### src/rtl/wb_arbiter_pkg.sv
// Shared types and defaults for the two-controller Wishbone B4 pipelined arbiter.
package wb_arbiter_pkg;

   // Encoding doubles as the one-hot grant seen on the debug output.
   typedef enum logic [1:0] {
      IDLE = 2'b00,
      OWN0 = 2'b01,
      OWN1 = 2'b10
   } owner_t;

   localparam int ADDR_W_DEF  = 16;
   localparam int DATA_W_DEF  = 8;
   localparam int TIMEOUT_DEF = 255;

endpackage

### src/rtl/wb_arbiter_if.sv
// Wishbone B4 pipelined link; "master" drives the request side, "slave" answers it.
// The err line exists only when WB_ARBITER_TIMEOUT_EN is defined.
interface wb_arbiter_if
   import wb_arbiter_pkg::*;
#(
   parameter int ADDR_W = ADDR_W_DEF,
   parameter int DATA_W = DATA_W_DEF
) ();

   localparam int SEL_W = DATA_W / 8;

   // A transfer is accepted on a clock edge where cyc & stb & !stall; each
   // accepted transfer is answered by exactly one ack cycle carrying dat_r.
   logic              cyc;
   logic              stb;
   logic              we;
   logic [ADDR_W-1:0] adr;
   logic [DATA_W-1:0] dat_w;
   logic [SEL_W-1:0]  sel;
   logic [DATA_W-1:0] dat_r;
   logic              ack;
   logic              stall;
`ifdef WB_ARBITER_TIMEOUT_EN
   logic              err;
`endif

   modport master (
      output cyc, stb, we, adr, dat_w, sel,
`ifdef WB_ARBITER_TIMEOUT_EN
      input  err,
`endif
      input  dat_r, ack, stall
   );

   modport slave (
      input  cyc, stb, we, adr, dat_w, sel,
`ifdef WB_ARBITER_TIMEOUT_EN
      output err,
`endif
      output dat_r, ack, stall
   );

endinterface

### src/rtl/wb_arbiter_mux.sv
// Purely combinational steering of requests and responses toward the routed owner.
// A non-owner sees stall=1, ack=0, dat_r=0; IDLE parks the peripheral side at zero.
module wb_arbiter_mux
   import wb_arbiter_pkg::*;
(
   input  owner_t        i_route,
   wb_arbiter_if.slave   c0,
   wb_arbiter_if.slave   c1,
   wb_arbiter_if.master  p
);

   logic w_sel0;
   logic w_sel1;

   assign w_sel0 = (i_route == OWN0);
   assign w_sel1 = (i_route == OWN1);

   assign p.cyc   = w_sel0 ? c0.cyc   : (w_sel1 ? c1.cyc   : 1'b0);
   assign p.stb   = w_sel0 ? c0.stb   : (w_sel1 ? c1.stb   : 1'b0);
   assign p.we    = w_sel0 ? c0.we    : (w_sel1 ? c1.we    : 1'b0);
   assign p.adr   = w_sel0 ? c0.adr   : (w_sel1 ? c1.adr   : '0);
   assign p.dat_w = w_sel0 ? c0.dat_w : (w_sel1 ? c1.dat_w : '0);
   assign p.sel   = w_sel0 ? c0.sel   : (w_sel1 ? c1.sel   : '0);

   assign c0.ack   = w_sel0 & p.ack;
   assign c0.stall = w_sel0 ? p.stall : 1'b1;
   assign c0.dat_r = w_sel0 ? p.dat_r : '0;

   assign c1.ack   = w_sel1 & p.ack;
   assign c1.stall = w_sel1 ? p.stall : 1'b1;
   assign c1.dat_r = w_sel1 ? p.dat_r : '0;

endmodule

### src/rtl/wb_arbiter.sv
// Round-robin arbiter: two Wishbone controllers share one peripheral, granted per CYC envelope.
// Optional watchdog enabled by defining WB_ARBITER_TIMEOUT_EN.
module wb_arbiter
   import wb_arbiter_pkg::*;
#(
   parameter int TIMEOUT = TIMEOUT_DEF
) (
   input  logic          clk,
   input  logic          rst,
   wb_arbiter_if.slave   c0,
   wb_arbiter_if.slave   c1,
   wb_arbiter_if.master  p,
   output logic [1:0]    grant
);

   if (TIMEOUT < 1) begin : g_bad_timeout
      $error("wb_arbiter: TIMEOUT must be at least 1");
   end

   owner_t r_state;
   owner_t w_next;
   owner_t w_route;
   logic   r_last;
   logic   w_last_nx;
   logic   w_req0;
   logic   w_req1;
   logic   w_fire;

`ifdef WB_ARBITER_TIMEOUT_EN
   localparam int WD_W = $clog2(TIMEOUT + 1);

   logic [WD_W-1:0] r_wdog;
   logic            r_ign0;
   logic            r_ign1;
   logic            w_own_cyc;

   // A timed-out controller stays ignored until it drops cyc at least once.
   assign w_req0    = c0.cyc & ~r_ign0;
   assign w_req1    = c1.cyc & ~r_ign1;
   assign w_own_cyc = ((r_state == OWN0) & c0.cyc) | ((r_state == OWN1) & c1.cyc);
   assign w_fire    = w_own_cyc & (r_wdog == WD_W'(TIMEOUT - 1));

   always_ff @(posedge clk) begin
      if (rst || (w_next != r_state) || p.ack) begin
         r_wdog <= '0;
      end else if (w_own_cyc) begin
         r_wdog <= r_wdog + 1'b1;
      end
   end

   always_ff @(posedge clk) begin
      if (rst) begin
         r_ign0 <= 1'b0;
         r_ign1 <= 1'b0;
      end else begin
         r_ign0 <= (w_fire && r_state == OWN0) ? 1'b1 : (r_ign0 & c0.cyc);
         r_ign1 <= (w_fire && r_state == OWN1) ? 1'b1 : (r_ign1 & c1.cyc);
      end
   end

   assign c0.err = w_fire & (r_state == OWN0);
   assign c1.err = w_fire & (r_state == OWN1);
`else
   assign w_req0 = c0.cyc;
   assign w_req1 = c1.cyc;
   assign w_fire = 1'b0;
`endif

   always_ff @(posedge clk) begin
      if (rst) begin
         r_state <= IDLE;
         r_last  <= 1'b1;
      end else begin
         r_state <= w_next;
         r_last  <= w_last_nx;
      end
   end

   always_comb begin
      w_next    = r_state;
      w_last_nx = r_last;
      case (r_state)
         IDLE: begin
            if (w_req0 && (!w_req1 || r_last)) begin
               w_next = OWN0;
            end else if (w_req1) begin
               w_next = OWN1;
            end
         end
         OWN0: begin
            if (!w_req0 || w_fire) begin
               w_last_nx = 1'b0;
               w_next    = w_req1 ? OWN1 : IDLE;
            end
         end
         OWN1: begin
            if (!w_req1 || w_fire) begin
               w_last_nx = 1'b1;
               w_next    = w_req0 ? OWN0 : IDLE;
            end
         end
         default: begin
            w_next = IDLE;
         end
      endcase
   end

   // Route only while the owner still holds cyc, so a late ack reaches nobody.
   always_comb begin
      w_route = IDLE;
      if (!w_fire) begin
         if (r_state == OWN0 && c0.cyc) begin
            w_route = OWN0;
         end else if (r_state == OWN1 && c1.cyc) begin
            w_route = OWN1;
         end
      end
   end

   assign grant = r_state;

   wb_arbiter_mux u_mux (
      .i_route (w_route),
      .c0      (c0),
      .c1      (c1),
      .p       (p)
   );

endmodule

### src/flat_wrapper.sv
// flat-port wrapper written by rule: the top's interface ports become plain ports
module wb_arbiter_flat import wb_arbiter_pkg::*;
#(
   parameter int TIMEOUT = TIMEOUT_DEF
)
  (clk, rst, grant, c0_cyc, c0_stb, c0_we, c0_adr, c0_dat_w, c0_sel, c0_dat_r, c0_ack, c0_stall, c1_cyc, c1_stb, c1_we, c1_adr, c1_dat_w, c1_sel, c1_dat_r, c1_ack, c1_stall, p_cyc, p_stb, p_we, p_adr, p_dat_w, p_sel, p_dat_r, p_ack, p_stall);
  wb_arbiter_if #(.ADDR_W(16), .DATA_W(8)) c0_i ();
  wb_arbiter_if #(.ADDR_W(16), .DATA_W(8)) c1_i ();
  wb_arbiter_if #(.ADDR_W(16), .DATA_W(8)) p_i ();
  input  logic clk;
  input  logic rst;
  output logic [1:0] grant;
  input wire logic [$bits(c0_i.cyc)-1:0] c0_cyc;
  input wire logic [$bits(c0_i.stb)-1:0] c0_stb;
  input wire logic [$bits(c0_i.we)-1:0] c0_we;
  input wire logic [$bits(c0_i.adr)-1:0] c0_adr;
  input wire logic [$bits(c0_i.dat_w)-1:0] c0_dat_w;
  input wire logic [$bits(c0_i.sel)-1:0] c0_sel;
  output wire logic [$bits(c0_i.dat_r)-1:0] c0_dat_r;
  output wire logic [$bits(c0_i.ack)-1:0] c0_ack;
  output wire logic [$bits(c0_i.stall)-1:0] c0_stall;
  input wire logic [$bits(c1_i.cyc)-1:0] c1_cyc;
  input wire logic [$bits(c1_i.stb)-1:0] c1_stb;
  input wire logic [$bits(c1_i.we)-1:0] c1_we;
  input wire logic [$bits(c1_i.adr)-1:0] c1_adr;
  input wire logic [$bits(c1_i.dat_w)-1:0] c1_dat_w;
  input wire logic [$bits(c1_i.sel)-1:0] c1_sel;
  output wire logic [$bits(c1_i.dat_r)-1:0] c1_dat_r;
  output wire logic [$bits(c1_i.ack)-1:0] c1_ack;
  output wire logic [$bits(c1_i.stall)-1:0] c1_stall;
  output wire logic [$bits(p_i.cyc)-1:0] p_cyc;
  output wire logic [$bits(p_i.stb)-1:0] p_stb;
  output wire logic [$bits(p_i.we)-1:0] p_we;
  output wire logic [$bits(p_i.adr)-1:0] p_adr;
  output wire logic [$bits(p_i.dat_w)-1:0] p_dat_w;
  output wire logic [$bits(p_i.sel)-1:0] p_sel;
  input wire logic [$bits(p_i.dat_r)-1:0] p_dat_r;
  input wire logic [$bits(p_i.ack)-1:0] p_ack;
  input wire logic [$bits(p_i.stall)-1:0] p_stall;
  assign c0_i.cyc = c0_cyc;
  assign c0_i.stb = c0_stb;
  assign c0_i.we = c0_we;
  assign c0_i.adr = c0_adr;
  assign c0_i.dat_w = c0_dat_w;
  assign c0_i.sel = c0_sel;
  assign c0_dat_r = c0_i.dat_r;
  assign c0_ack = c0_i.ack;
  assign c0_stall = c0_i.stall;
  assign c1_i.cyc = c1_cyc;
  assign c1_i.stb = c1_stb;
  assign c1_i.we = c1_we;
  assign c1_i.adr = c1_adr;
  assign c1_i.dat_w = c1_dat_w;
  assign c1_i.sel = c1_sel;
  assign c1_dat_r = c1_i.dat_r;
  assign c1_ack = c1_i.ack;
  assign c1_stall = c1_i.stall;
  assign p_cyc = p_i.cyc;
  assign p_stb = p_i.stb;
  assign p_we = p_i.we;
  assign p_adr = p_i.adr;
  assign p_dat_w = p_i.dat_w;
  assign p_sel = p_i.sel;
  assign p_i.dat_r = p_dat_r;
  assign p_i.ack = p_ack;
  assign p_i.stall = p_stall;
  wb_arbiter #(.TIMEOUT(TIMEOUT)) u_core (.clk(clk), .rst(rst), .c0(c0_i), .c1(c1_i), .p(p_i), .grant(grant));
endmodule
### config.mk
export PLATFORM = ihp-sg13g2
export DESIGN_NAME = wb_arbiter_flat
export DESIGN_NICKNAME = d
export VERILOG_FILES = /design/src/rtl/wb_arbiter_pkg.sv /design/src/rtl/wb_arbiter_if.sv /design/src/rtl/wb_arbiter_mux.sv /design/src/rtl/wb_arbiter.sv /design/src/flat_wrapper.sv
export SDC_FILE = /design/constraint.sdc
export NUM_CORES = 1
export LEC_CHECK = 0
export ABC_AREA = 1
export BUFFER_PORTS_ARGS = -buffer_cell sg13g2_buf_2
export CORE_AREA = 24 24 87 90
export DETAILED_ROUTE_END_ITERATION = 10
export DIE_AREA = 0 0 111 114
export PLACE_DENSITY = 0.86
export SYNTH_ARGS = -nofsm -noshare
export SYNTH_HDL_FRONTEND = slang
export SYNTH_SLANG_ARGS = --single-unit
### constraint.sdc
create_clock -name clk -period 1.85 [get_ports clk]
set_input_delay 0.185 -clock clk [delete_from_list [all_inputs] [get_ports clk]]
set_output_delay 0.185 -clock clk [all_outputs]
set_load 0.05 [all_outputs]
### ihp-sg13g2_excerpts/config.mk
# Some lines of ihp-sg13g2/config.mk
# The design's config.mk overrides what is set with ?=.
export DONT_USE_CELLS += \
sg13g2_lgcp_1 \
sg13g2_sighold \
sg13g2_slgcp_1 \
sg13g2_dfrbp_2
export IO_PLACER_V ?= Metal2
export IO_PLACER_H ?= Metal3
export MIN_ROUTING_LAYER    ?= Metal2
export MAX_ROUTING_LAYER    ?= Metal5
### ihp-sg13g2_excerpts/tech.lef
# Some lines of ihp-sg13g2/lef/sg13g2_tech.lef
LAYER Metal1
  TYPE ROUTING ;
  DIRECTION HORIZONTAL ;
  PITCH 0.42 ;
  WIDTH 0.16 ;
END Metal1
LAYER Metal2
  TYPE ROUTING ;
  DIRECTION VERTICAL ;
  PITCH 0.48 ;
  WIDTH 0.20 ;
END Metal2
LAYER Metal3
  TYPE ROUTING ;
  DIRECTION HORIZONTAL ;
  PITCH 0.42 ;
  WIDTH 0.20 ;
END Metal3
LAYER Metal4
  TYPE ROUTING ;
  DIRECTION VERTICAL ;
  PITCH 0.48 ;
  WIDTH 0.20 ;
END Metal4
LAYER Metal5
  TYPE ROUTING ;
  DIRECTION HORIZONTAL ;
  PITCH 0.42 ;
  WIDTH 0.20 ;
END Metal5
# Some lines of ihp-sg13g2/lef/sg13g2_stdcell.lef
SITE CoreSite
  CLASS CORE ;
  SIZE 0.48 BY 3.78 ;
END CoreSite
### ihp-sg13g2_excerpts/setRC.tcl
# Some lines of ihp-sg13g2/setRC.tcl
# Resistance in kohm and capacitance in pF, per um of wire. Final timing uses extracted values instead.
set_layer_rc -layer Metal2 -resistance 2.53519E-03 -capacitance 1.69121E-04
set_layer_rc -layer Metal3 -resistance 1.54329E-03 -capacitance 1.82832E-04
set_layer_rc -layer Metal4 -resistance 6.31424E-04 -capacitance 1.66454E-04
set_layer_rc -layer Metal5 -resistance 6.84051E-04 -capacitance 8.57431E-05
set_wire_rc -signal -resistance 2.07259E-03 -capacitance 1.73072E-04
set_wire_rc -clock -resistance 2.48603E-03 -capacitance 1.44812E-04
### ihp-sg13g2_excerpts/cells.lib
/* Excerpt of the cell library that the flow read, with its values unchanged. It holds, for a
   selection of cell families, the type with the most instances after synthesis of the first run. It
   also covers part of the worst setup path after layout of the first run. Delay tables are given
   for some arcs of that path, cut to the rows and columns near its slews and loads. The other
   tables are samples, cut to their first index points. Everything else is left out. */
/* ihp-sg13g2/lib/sg13g2_stdcell_typ_1p20V_25C.lib */
library (sg13g2_stdcell_typ_1p20V_25C) {
  delay_model : table_lookup;
  capacitive_load_unit (1,pf);
  leakage_power_unit : "1pW";
  time_unit : "1ns";
  voltage_unit : "1V";
  input_threshold_pct_fall : 50;
  input_threshold_pct_rise : 50;
  nom_temperature : 25;
  nom_voltage : 1.2;
  output_threshold_pct_fall : 50;
  output_threshold_pct_rise : 50;
  slew_lower_threshold_pct_fall : 20;
  slew_lower_threshold_pct_rise : 20;
  slew_upper_threshold_pct_fall : 80;
  slew_upper_threshold_pct_rise : 80;
  operating_conditions (sg13g2_stdcell_typ_1p20V_25C) {
    process : 1;
    temperature : 25;
    voltage : 1.2;
  }
  power_lut_template (POWER_7x7ds1) {
    variable_1 : input_transition_time;
    variable_2 : total_output_net_capacitance;
  }
  lu_table_template (TIMING_DELAY_7x7ds1) {
    variable_1 : input_net_transition;
    variable_2 : total_output_net_capacitance;
  }
  cell (sg13g2_buf_1) {
    area : 7.2576;
    pin (X) {
      direction : "output";
      function : "A";
      timing () {
        related_pin : "A";
        timing_sense : positive_unate;
        timing_type : combinational;
        cell_fall (TIMING_DELAY_7x7ds1) {
          index_1 ("0.0966, 0.174");
          index_2 ("0.0234, 0.039, 0.0648");
          values ( \
            "0.142136, 0.177085, 0.234525", \
            "0.163464, 0.198522, 0.256115" \
          );
        }
      }
    }
    pin (A) {
      direction : "input";
      capacitance : 0.00226339;
    }
  }
  cell (sg13g2_inv_1) {
    area : 5.4432;
    cell_leakage_power : 63.0032;
    pin (Y) {
      direction : "output";
      function : "!(A)";
    }
    pin (A) {
      direction : "input";
      capacitance : 0.00286745;
    }
  }
  cell (sg13g2_nand2_1) {
    area : 7.2576;
    cell_leakage_power : 81.2456;
    pin (Y) {
      direction : "output";
      function : "!(A*B)";
    }
    pin (A) {
      direction : "input";
      capacitance : 0.00288593;
    }
    pin (B) {
      direction : "input";
      capacitance : 0.00297812;
    }
  }
  cell (sg13g2_nand2_2) {
    area : 10.8864;
    pin (Y) {
      direction : "output";
      function : "!(A*B)";
      timing () {
        related_pin : "A";
        timing_sense : negative_unate;
        timing_type : combinational;
        cell_fall (TIMING_DELAY_7x7ds1) {
          index_1 ("0.0186, 0.0966, 0.174");
          index_2 ("0.001, 0.0468, 0.078");
          values ( \
            "0.027759, 0.128487, 0.194985", \
            "0.0486642, 0.169885, 0.237191", \
            "0.0604594, 0.205843, 0.277278" \
          );
        }
      }
    }
    pin (A) {
      direction : "input";
      capacitance : 0.00559162;
    }
    pin (B) {
      direction : "input";
      capacitance : 0.00571313;
    }
  }
  cell (sg13g2_nor2_1) {
    area : 7.2576;
    cell_leakage_power : 82.9235;
    pin (Y) {
      direction : "output";
      function : "!(A+B)";
    }
    pin (A) {
      direction : "input";
      capacitance : 0.00304068;
    }
    pin (B) {
      direction : "input";
      capacitance : 0.00291906;
    }
  }
  cell (sg13g2_nor2_2) {
    area : 10.8864;
    pin (Y) {
      direction : "output";
      function : "!(A+B)";
      timing () {
        related_pin : "B";
        timing_sense : negative_unate;
        timing_type : combinational;
        cell_rise (TIMING_DELAY_7x7ds1) {
          index_1 ("0.0186, 0.0966");
          index_2 ("0.001, 0.0234, 0.039");
          values ( \
            "0.0310609, 0.0993172, 0.144975", \
            "0.0515849, 0.133242, 0.179925" \
          );
        }
      }
    }
    pin (A) {
      direction : "input";
      capacitance : 0.00580332;
    }
    pin (B) {
      direction : "input";
      capacitance : 0.00560432;
    }
  }
  cell (sg13g2_o21ai_1) {
    area : 9.072;
    cell_leakage_power : 126.64;
    pin (Y) {
      direction : "output";
      function : "!((A1+A2)*B1)";
      timing () {
        related_pin : "A2";
        timing_sense : negative_unate;
        timing_type : combinational;
        cell_rise (TIMING_DELAY_7x7ds1) {
          index_1 ("0.0966, 0.174");
          index_2 ("0.001, 0.0234");
          values ( \
            "0.0878974, 0.251992", \
            "0.108542, 0.286795" \
          );
        }
      }
      internal_power () {
        related_pin : "B1";
        rise_power (POWER_7x7ds1) {
          index_1 ("0.0186, 0.0966, 0.174");
          index_2 ("0.001, 0.0234, 0.039");
          values ( \
            "0.00172614, 0.00224959, 0.00224182", \
            "0.00156982, 0.00200902, 0.00204874", \
            "0.00172095, 0.00186158, 0.00200056" \
          );
        }
      }
    }
    pin (A1) {
      direction : "input";
      capacitance : 0.00337155;
    }
    pin (A2) {
      direction : "input";
      capacitance : 0.0033406;
    }
    pin (B1) {
      direction : "input";
      capacitance : 0.00320963;
    }
  }
}
**Use of the excerpt's cells after synthesis of the first run**

Cells by type:

| cell type | count | area of all instances (µm²) |
|---|---|---|
| inv_1 | 42 | 228.6 |
| o21ai_1 | 29 | 263.1 |
| nand2_1 | 27 | 196.0 |
| nor2_1 | 20 | 145.2 |
| nand2_2 | 10 | 108.9 |
| nor2_2 | 2 | 21.8 |
| types not in the excerpt (12) | 25 | 399.2 |
| total | 155 | 1,362.6 |

**Cell delays on the worst setup path of the routed design of the first run**

With extracted wires. A load is pins plus wire; the timer also models wire resistance, so a delay can differ from the table's value at that load.

- Path kind: register to output
- Clock arrival at the launching flip-flop: 0.1359 ns

Arcs:

| cell type | pins | edge in and out | wire delay to the input (ns) | input slew (ns) | fanout | load capacitance (pF) | arc delay (ns) | output arrival (ns) |
|---|---|---|---|---|---|---|---|---|
| dfrbpq_1 | CLK -> Q | rise -> rise | 0.0000 | 0.0292 | 7 | 0.0388 | 0.2692 | 0.4050 |
| inv_4 | A -> Y | rise -> fall | 0.0003 | 0.1621 | 2 | 0.0093 | 0.0484 | 0.4537 |
| nor2_2 | B -> Y | fall -> rise | 0.0001 | 0.0345 | 2 | 0.0107 | 0.0659 | 0.5197 |
| nand2_2 | A -> Y | rise -> fall | 0.0001 | 0.0643 | 8 | 0.0392 | 0.1335 | 0.6533 |
| buf_1 | A -> X | fall -> fall | 0.0002 | 0.1308 | 7 | 0.0298 | 0.1658 | 0.8193 |
| buf_1 | A -> X | fall -> fall | 0.0002 | 0.0988 | 7 | 0.0310 | 0.1594 | 0.9789 |
| o21ai_1 | A2 -> Y | fall -> rise | 0.0004 | 0.1019 | 1 | 0.0056 | 0.1228 | 1.1021 |
| buf_2 | A -> X | rise -> rise | 0.0001 | 0.0986 | 1 | 0.0542 | 0.1753 | 1.2775 |

- Data arrival time: 1.2783 ns
- Required time: 1.6650 ns
- Setup slack: 0.3867 ns

==> summary.md, run 1 <==
| Metric | Value |
|---|---|
| Average size of a mapped cell | `~8.8 um^2` |
| Post-Synthesis Cells | `about 160` |
| Synth top area share | `0.1931` |
| Post-CTS Setup Bufs | `0` |
| Core area | `around 0.0038 mm^2` |
| TNS Setup | `0 ns` |
| Largest net degree at the start of global routing | `9` |
| Count leader, synth | `inv_1` |
| Setup CP Type | `register to output port` |
| CTS root buf | `buf_2` |
| Switch share | `0.5812` |
| Post-synth top cells | `inv_1 (42), o21ai_1 (29), nand2_1 (27), nor2_1 (20), nand2_2 (10)` |
| Reg2reg setup slack | `approximately 0.84 ns` |
| Max FO, Critical Path | `8` |
| Starting Density | `0.3583` |
| Initial antenna violation count | `0` |
| Total track usage | `0.06795` |
| Number of buffers created by CTS | `3` |
| Clock sink count | `3` |
| Max cap viols | `0` |
| Most used DFF post-synth | `dfrbpq_1` |
| Max-fanout violation count | `0` |
| Chip Width | `111 um` |
| Yosys warning count | `1` |
| DRT Wirelength | `about 6400 um` |
| H-Tree Level Count | `1` |
| Worst Setup End Kind | `output port` |
| Internal | `~310 uW` |
| First DRT Iteration DRCs | `63` |
| Die Height | `between 100 and 150 um` |
| Total grt overflow | `0` |
| Final hold viol count | `0` |
| Min Hold Slack | `approximately 0.23 ns` |
| Worst R2R End | `u_core.grant[0]` |
| Row count | `16` |
| Antenna cells | `0` |
| Top cells by area, synth | `o21ai_1 (19%), inv_1 (17%), nand2_1 (14%)` |
| Mapped cell area | `0.001363 mm^2` |
| Synthesis-stage register bit count | `3` |
| I/O pin total | `roughly 120` |
| Post-CTS Resized | `0` |
| PortBufs | `between 100 and 150` |
| RSZ-0062 raised after global routing | `false` |
| Measured slew at the worst slew-check pin | `0.2128 ns` |
| Pre-CTS WS | `~0.5 ns` |
| Reg2Reg Depth | `7` |
| Final Skew | `around 0.0013 ns` |
| Hpwl dp | `between 5000 and 6000 um` |
| Clock power share | `0.073` |
| Comb pwr share | `0.766` |
| Hold Path Sink | `u_core.r_last` |
| Well Taps | `0` |
| Drt first pass iters | `4` |
| Pwr dens | `about 310 mW/mm^2` |
| Arrival @ worst endpoint | `about 1.3 ns` |
| Routed vias | `1192` |
| Fin crit share | `0.7910` |
| Max_slew headroom | `0.9151` |
| Hold Path Depth | `3` |
| Routability cong. | `between 0.6 and 0.7` |
| HP Class | `primary input to register` |
| Vias in the first global route | `roughly 1200` |
| Min-delay src | `rst` |
| Switching power | `~430 uW` |
| Yosys top cell by area | `o21ai_1` |
| Unique masters post-synth | `18` |
| Status | `completed` |
| Critical Path RT | `about 1.7 ns` |
| Clock buffer depth | `2` |
| Share of power burned in registers | `0.161` |
| Vias per cell | `~4.2` |
| Drt wl/cell | `22.78 um` |
| Antenna-violating nets left | `0` |
| Post-layout min period | `about 1.5 ns` |
| Final slew viol count | `0` |
| Pleak | `0.09429 uW` |
| Hold Buf Count CTS | `0` |
| Final setup fails | `0` |
| Clock Latency Late Sink | `between 0.1 and 0.15 ns` |
| DRC Markers | `0` |
| Fmax | `~680 MHz` |
| Startpoint Class | `register` |
| Peak supply drop | `around 2500 uV` |
| Sequential fraction of the synthesis area | `0.1079` |
| Layout area overhead | `79.36%` |
| CTS tree | `done` |
| Share of cells above drive strength 1 | `0.4894` |
| First-pass GRT wire length | `9028 um` |
| CTS clk-pin slew, worst paths | `approximately 0.030 ns` |
| Reg2reg start | `u_core.grant[0]` |
| Die ar. | `0.01265 mm^2` |
| Nets | `~350` |
| Final Worst Setup Slack | `about 0.39 ns` |
==> sequential cells by signal (all words and copies together) (netlist names) <==
name           cells
u_core.r_last      1
u_core.grant       2
==> cell type report <==
class | count | area (um^2)
repair buffers | 128 | 1141
clock buffers | 3 | 27.22
multi-input cells | 98 | 836.4
clock inverters | 1 | 5.443
fillers | 259 | 1359
flip-flops and latches | 3 | 147.0
tie cells | 3 | 21.77
inverters | 46 | 264.9
==> cell usage in the layout (no fill, tap or decap) <==
cell type / instances
inv_4: 2
nor2b_1: 1
nand3_1: 3
nor2b_2: 1
nand2_1: 27
nand2_2: 10
inv_1: 43
nor3_2: 1
a21oi_1: 2
buf_2: 120
nor2_1: 20
buf_1: 11
nor2_2: 2
o21ai_1: 29
tiehi: 3
dfrbpq_1: 3
inv_2: 2
nor3_1: 2
==> power groups by stage <==
stage          Combinational [uW]  Clock, uW  Sequential, uW
2_1_floorplan                 384          0             139
3_3_place_gp                  573          0             120
3_5_place_dp                  575          0             121
4_1_cts                       577       55.4             120
5_1_grt                       615       60.2             122
6_report                      572       54.1             120
==> metal layers <==
layer	wire length [um]	up-vias	global-route usage
Metal1	-	704	-
Metal2	3245	482	0.1662
Metal3	3157	6	0.1125
Metal4	20	0	0
Metal5	0	-	0
==> worst max-delay path by stage <==
stage | endpoint | depth (start not counted) | slack [ns] | from
6_report | p_dat_w[3] | 7 | 0.39 | u_core.grant[1]
5_1_grt | p_dat_w[3] | 7 | 0.24 | u_core.grant[1]
4_1_cts | p_dat_w[1] | 7 | 0.35 | u_core.grant[1]
3_5_place_dp | p_dat_w[3] | 7 | 0.51 | u_core.grant[1]
3_3_place_gp | p_dat_w[1] | 7 | 0.54 | u_core.grant[1]
2_1_floorplan | p_adr[10] | 6 | 0.49 | u_core.grant[1]
==> logic make-up after synthesis <==
family / count (synthesis) / share of synthesized area
AOI/OAI and AO/OA: 31 / 0.2064
other: 1 / 0.005326
buffers and inverters: 53 / 0.2730
and+or+nand+nor: 67 / 0.4075
DFF: 3 / 0.1079
==> metrics by stage <==
step                utilization  power [uW]  std cells  cell area, um^2
floorplan                     -       522.6        157             1377
global placement         0.6341       692.9        278             2411
detailed placement       0.6341       696.3        278             2411
CTS                      0.6427       752.1        282             2444
global route             0.6427       796.9        282             2444
finish                   0.6427       746.0        282             2444
==> worst max-delay path, stage by stage, from the launching register on <==
cell and delay [ns]:
dfrbpq_1 0.27, inv_4 0.05, nor2_2 0.07, nand2_2 0.13
buf_1 0.17, buf_1 0.16, o21ai_1 0.12, buf_2 0.18
No activity file was read; power rests on OpenSTA's default activity.
==> run 2: changes to the inputs <==
--- a/config.mk
+++ b/config.mk
@@ -5,12 +5,12 @@
 export SDC_FILE = /design/constraint.sdc
 export NUM_CORES = 1
 export LEC_CHECK = 0
-export ABC_AREA = 1
+export ABC_AREA = 0
 export BUFFER_PORTS_ARGS = -buffer_cell sg13g2_buf_2
-export CORE_AREA = 24 24 87 90
+export CORE_MARGIN = 24
+export CORE_UTILIZATION = 31
 export DETAILED_ROUTE_END_ITERATION = 10
-export DIE_AREA = 0 0 111 114
-export PLACE_DENSITY = 0.86
+export PLACE_DENSITY = 0.81
 export SYNTH_ARGS = -nofsm -noshare
 export SYNTH_HDL_FRONTEND = slang
 export SYNTH_SLANG_ARGS = --single-unit
==> constraint.sdc (replaced) <==
create_clock -name clk -period 1.3 [get_ports clk]
set_input_delay 0.13 -clock clk [delete_from_list [all_inputs] [get_ports clk]]
set_output_delay 0.13 -clock clk [all_outputs]
set_load 0.05 [all_outputs]
==> run 2 against run 1 <==
  * First-iteration DRC count is 27% lower
  * Largest cell class unchanged
  * Clock power increased by 42%
  * Power shrank 27%
  * Cell area up 4.0%
  * Clock skew down 0.00082 ns
  * Critical path depth decreased by 1
  * Sequential power is 13% higher
==> summary.md, run 2 <==
| Metric | Value |
|---|---|
| Status | `completed` |
| Placement Cell Area | `about 0.0025 mm^2` |
| RSZ-0062 raised after global routing | `false` |
| Buffers plus inverters on the worst setup path | `3` |
| DRT Wirelength | `just under 7000 um` |
| Routability cong. | `around 0.6` |
| Pleak | `~0.12 uW` |
| Vias in the first global route | `approximately 1300` |
| Total track usage | `0.06583` |
| Routed vias | `roughly 1400` |
| Core area | `0.004287 mm^2` |
| Synth top area share | `0.1900` |
| Drt wl/cell | `approximately 25 um` |
| FF+latch area | `147.0 um^2` |
| Final slew viol count | `0` |
| CP max stage cell | `dfrbpq_1` |
| Fin crit share | `0.9244` |
| Die Height | `approximately 110 um` |
| Pwr dens | `213.2 mW/mm^2` |
| Most frequent cells in the layout | `buf_2 (123), o21ai_1 (29), nand2_1 (28)` |
| Fmax | `832.2 MHz` |
| Unique masters post-synth | `19` |
| Drt first pass iters | `4` |
| Count leader, synth | `o21ai_1` |
| Synthesis-stage register bit count | `3` |
| Multi-input combinational cell area | `just over 0.001 mm^2` |
| Yosys top cell by area | `o21ai_1` |
| Final Power | `~540 uW` |
| Vias per cell | `slightly below 5` |
| Post-Synthesis Cells | `roughly 140` |
| CTS clk-pin slew, worst paths | `approximately 0.03 ns` |
| Reg2reg setup slack | `0.50 ns` |
| Fill cells | `around 280` |
| Max cap viols | `0` |
| Final Skew | `0.0004999 ns` |
| Layout area overhead | `83.62%` |
| Average size of a mapped cell | `around 10 um^2` |
| Hold Buf Count CTS | `0` |
| Hpwl dp | `approximately 6000 um` |
| Worst Setup End Kind | `output port` |
| HP Class | `primary input to register` |
| H-Tree Level Count | `1` |
| PortBufs | `117` |
| Max reg flops | `2` |
| Sequential fraction of the synthesis area | `0.1062` |
| Final Worst Setup Slack | `about 0.1 ns` |
| Mapped cell area | `about 0.0014 mm^2` |
| Peak supply drop | `approximately 2100 uV` |
| Initial antenna violation count | `0` |
| CP delay by family, top | `buffers and inverters` |
| I/O pin total | `between 100 and 150` |
| Share of cells above drive strength 1 | `0.4588` |
| Largest stage delay, worst path | `0.22 ns` |
| Chip Width | `114.8 um` |
| Crit path cell chain | `and2_2, buf_1, buf_1, nand2_1, o21ai_1, buf_2` |
| Yosys warning count | `1` |
| Starting Density | `0.3229` |
| Clock sink count | `3` |
| First DRT Iteration DRCs | `46` |
| Largest net degree at the start of global routing | `9` |
| Post-layout min period | `~1.2 ns` |
| Max FO, Critical Path | `6` |
| CTS tree | `done` |
| Fin area | `roughly 0.0025 mm^2` |
| Max_slew headroom | `0.9431` |
| Clock buffer depth | `2` |
| Most used DFF post-synth | `dfrbpq_1` |
| Antenna-violating nets left | `0` |
| Clock Latency Late Sink | `~0.13 ns` |
| Startpoint Class | `register` |
| Measured slew at the worst slew-check pin | `0.1426 ns` |
| TNS Setup | `0 ns` |
| Critical Path RT | `roughly 1.2 ns` |
| Row count | `17` |
| Pre-CTS WS | `0.1958 ns` |
| Arrival @ worst endpoint | `1.07 ns` |
| Well Taps | `0` |
| Total grt overflow | `0` |
| Top cells by area, synth | `o21ai_1 (19%), nand3_1 (18%), nand2_1 (15%)` |
| Most common cell after layout, fill and taps aside | `buf_2` |
| Final hold viol count | `0` |
| Max-fanout violation count | `0` |
| Nets | `about 350` |
| Antenna cells | `0` |
| Final setup fails | `0` |
| Number of buffers created by CTS | `3` |
| Setup CP Type | `register to output port` |
| Post-synth top cells | `o21ai_1 (29), nand2_1 (28), nand3_1 (27), and2_1 (19), buf_2 (5)` |
| First-pass GRT wire length | `between 9000 and 10000 um` |
| DRC Markers | `0` |
| Die ar. | `0.01318 mm^2` |
| Critical Path Most Common Cell | `buf_1` |
| CTS root buf | `buf_2` |
run 2: logic make-up after synthesis:
| kind of cell | share of synthesized area |
|---|---|
| and+or+nand+nor | 0.5230 |
| AOI/OAI and AO/OA | 0.2123 |
| buffers and inverters | 0.1534 |
| DFF | 0.1062 |
| other | 0.005243 |
run 2: what timing repair did:
action                     4_1_cts  5_1_grt
setup buffers                    0        4
resized for setup                0        5
setup endpoints to repair        0       30
run 2: cell type report:
class                   count  area share
repair buffers            148      0.5111
multi-input cells         117      0.4011
flip-flops and latches      3     0.05782
clock buffers               3     0.01071
inverters                   4    0.008565
tie cells                   3    0.008565
clock inverters             1    0.002141
run 2: power breakdown:
group,total [uW],switching (uW),internal [uW]
clock,76.6,29.3,47.2
sequential,136,4.84,131
combinational,329,203,126
run 2: path summary, 6_finish.rpt:
path,startpoint,end,cells past startpoint
setup / recovery,u_core.grant[0],p_adr[13],6
hold / removal,rst,u_core.grant[1],2
setup reg to reg,u_core.grant[1],u_core.grant[1],5
hold reg to reg,u_core.r_last,u_core.r_last,2
run 2: worst reg2reg max path: cells and delay by family (launching register included):
| family | cells | stage delay (ns) |
|---|---|---|
| AO/OA/AOI/OAI | 1 | 0.06 |
| buffers and inverters | 2 | 0.24 |
| flip-flops | 1 | 0.20 |
| AND/OR/NAND/NOR | 2 | 0.16 |
run 2: through the flow:
stage	utilization	instances	hold WS, ns
final	0.5929	279	0.1398
after global routing	0.5929	279	0.1391
after CTS	0.5832	275	0.1368
after detailed placement	0.5755	271	0.2797
after global placement	0.5738	270	0.2765
after floorplan	-	141	0.1881
run 2: metal layers:
layer	routed length, um	vias to the layer above	track usage	part of all wire
Metal5	0	-	0	0
Metal3	3108	31	0.1044	0.45
Metal4	98	0	0	0.014
Metal1	-	741	-	-
Metal2	3721	609	0.1664	0.54
==> run 3: changes to the inputs <==
--- a/config.mk
+++ b/config.mk
@@ -10,7 +10,7 @@
 export CORE_MARGIN = 24
 export CORE_UTILIZATION = 31
 export DETAILED_ROUTE_END_ITERATION = 10
-export PLACE_DENSITY = 0.81
+export PLACE_DENSITY = 0.8
 export SYNTH_ARGS = -nofsm -noshare
 export SYNTH_HDL_FRONTEND = slang
 export SYNTH_SLANG_ARGS = --single-unit
==> run 3 against run 2 <==
  * Via count shrank 4.9%
  * Power shrank 0.14%
  * Final cell count shrank 3.2%
  * Register-to-register slack gained 0.18 ns
  * First-iteration DRC count grew 28%
  * Worst setup slack gained 0.0080 ns
  * Critical path type unchanged
  * Combinational power is essentially flat
  * Core utilization shrank 0.21 points
==> summary.md, run 3 (same netlist as run 2, synthesis figures left out) <==
| Metric | Value |
|---|---|
| Antenna-violating nets left | `0` |
| Number of buffers created by CTS | `3` |
| Hold Buf Count CTS | `0` |
| Placement Cell Area | `about 0.0025 mm^2` |
| Switch share | `0.4296` |
| Worst Setup End Kind | `output port` |
| Inst Count DP | `about 270` |
| Routability cong. | `between 0.5 and 0.6` |
| DRT Wirelength | `6629 um` |
| Fmax | `between 800 and 900 MHz` |
| PortBufs | `between 100 and 150` |
| Chip Width | `~110 um` |
| Comb pwr share | `0.608` |
| H-Tree Level Count | `1` |
| Vias in the first global route | `roughly 1300` |
| Fin crit share | `0.9182` |
| First DRT Iteration DRCs | `approximately 60` |
| Switching power | `232.5 uW` |
| Share of power burned in registers | `0.253` |
| Fill cells | `roughly 280` |
| Arrival @ worst endpoint | `about 1.1 ns` |
| Peak supply drop | `approximately 3700 uV` |
| First-pass GRT wire length | `~9100 um` |
| Total track usage | `0.06487` |
| Max_slew headroom | `0.9403` |
| Starting Density | `0.3229` |
| Die ar. | `around 0.013 mm^2` |
| Row count | `17` |
| CTS clk-pin slew, worst paths | `approximately 0.030 ns` |
| Final Skew | `0.001875 ns` |
| Measured slew at the worst slew-check pin | `~0.15 ns` |
| Max FO, Critical Path | `8` |
| Max cap viols | `0` |
| Total grt overflow | `0` |
| TNS Setup | `0 ns` |
| Hpwl dp | `5942 um` |
| CTS root buf | `buf_2` |
| Setup CP Type | `register to output port` |
| RSZ-0062 raised after global routing | `false` |
| Most frequent cells in the layout | `buf_2 (123), o21ai_1 (29), nand2_1 (28)` |
| Final Power | `roughly 540 uW` |
| Final slew viol count | `0` |
| Largest net degree at the start of global routing | `9` |
| Vias per cell | `4.867` |
| Clock Latency Late Sink | `approximately 0.13 ns` |
| Nets | `339` |
| Drt wl/cell | `approximately 25 um` |
| Clock buffer depth | `2` |
| Pwr dens | `213.6 mW/mm^2` |
| Post-layout min period | `between 1 and 1.5 ns` |
| Antenna cells | `0` |
| Final hold viol count | `0` |
| Well Taps | `0` |
| DRC Markers | `0` |
| Initial antenna violation count | `0` |
| Startpoint Class | `register` |
| Fin area | `~0.0025 mm^2` |
| Clock sink count | `3` |
| I/O pin total | `around 120` |
| Status | `completed` |
| CTS tree | `done` |
| Internal | `about 310 uW` |
| Clock power share | `0.139` |
| Pleak | `~0.12 uW` |
| Final cell count without fillers | `270` |
| Core area | `0.004287 mm^2` |
| Max-fanout violation count | `0` |
| Die Height | `approximately 110 um` |
| Share of cells above drive strength 1 | `0.4889` |
| Most common cell after layout, fill and taps aside | `buf_2` |
| Final setup fails | `0` |
| HP Class | `primary input to register` |
| Drt first pass iters | `4` |
| Critical Path RT | `1.17 ns` |
| Routed vias | `about 1300` |
| Layout area overhead | `82.96%` |
| Max reg flops | `2` |
## run 3: changes by cell type in the layout (fill, tap and decap cells not counted), sizes merged
cell / previous run / this run
buf: 151 / 142
## run 3: stage by stage
step	setup WS, ns	hold WS [ns]	util
global placement	0.2173	0.2747	0.5798
CTS	0.04317	0.1361	0.5874
global route	0.0007264	0.1357	0.5908
floorplan	0.03139	0.1881	-
finish	0.1063	0.1421	0.5908
detailed placement	0.1918	0.2785	0.5798
## run 3: layout make-up
| cell class | count | area (um^2) | share of cell area |
|---|---|---|---|
| Inverter | 4 | 21.77 | 0.008596 |
| Tie cell | 3 | 21.77 | 0.008596 |
| Timing Repair Buffer | 139 | 1290 | 0.5093 |
| Sequential cell | 3 | 147.0 | 0.05802 |
| Clock buffer | 3 | 27.22 | 0.01074 |
| Clock inverter | 1 | 5.443 | 0.002149 |
| Multi-Input combinational cell | 117 | 1020 | 0.4026 |
## run 3: worst paths after layout
check,start,end,slack [ns],cells after the start
worst max register to register,u_core.grant[1],u_core.grant[1],0.68,3
worst max-delay path,u_core.grant[0],p_dat_w[6],0.11,6
worst min-delay path,rst,u_core.grant[1],0.14,2
worst min register to register,u_core.r_last,u_core.r_last,0.35,2
## run 3: worst max-delay path, cell delays in order, from the launching register on
cell and delay [ns]:
dfrbpq_1 0.22, and2_2 0.15, buf_4 0.12, buf_2 0.11
nand2_1 0.08, o21ai_1 0.10, buf_4 0.15
## run 3: power by group through the flow
stage                     clock, uW  sequential [uW]  combinational (uW)
after floorplan                   0              143                 188
after global placement            0              138                 326
after detailed placement          0              138                 328
after CTS                      77.5              137                 328
after global routing           87.6              138                 353
final                          75.0              137                 329
## run 3: repair_timing
action	CTS	global route
setup buffers	0	1
resized for setup	0	2
endpoints found under the setup margin	0	24
## run 3: layer usage
layer   vias to the layer above  GRT usage  wire length, um  part of all wire
Metal1                      722          -                -                 -
Metal2                      578     0.1652             3543              0.53
Metal3                       14     0.1019             3030              0.46
Metal4                        0          0               55            0.0083
Metal5                        -          0                0                 0
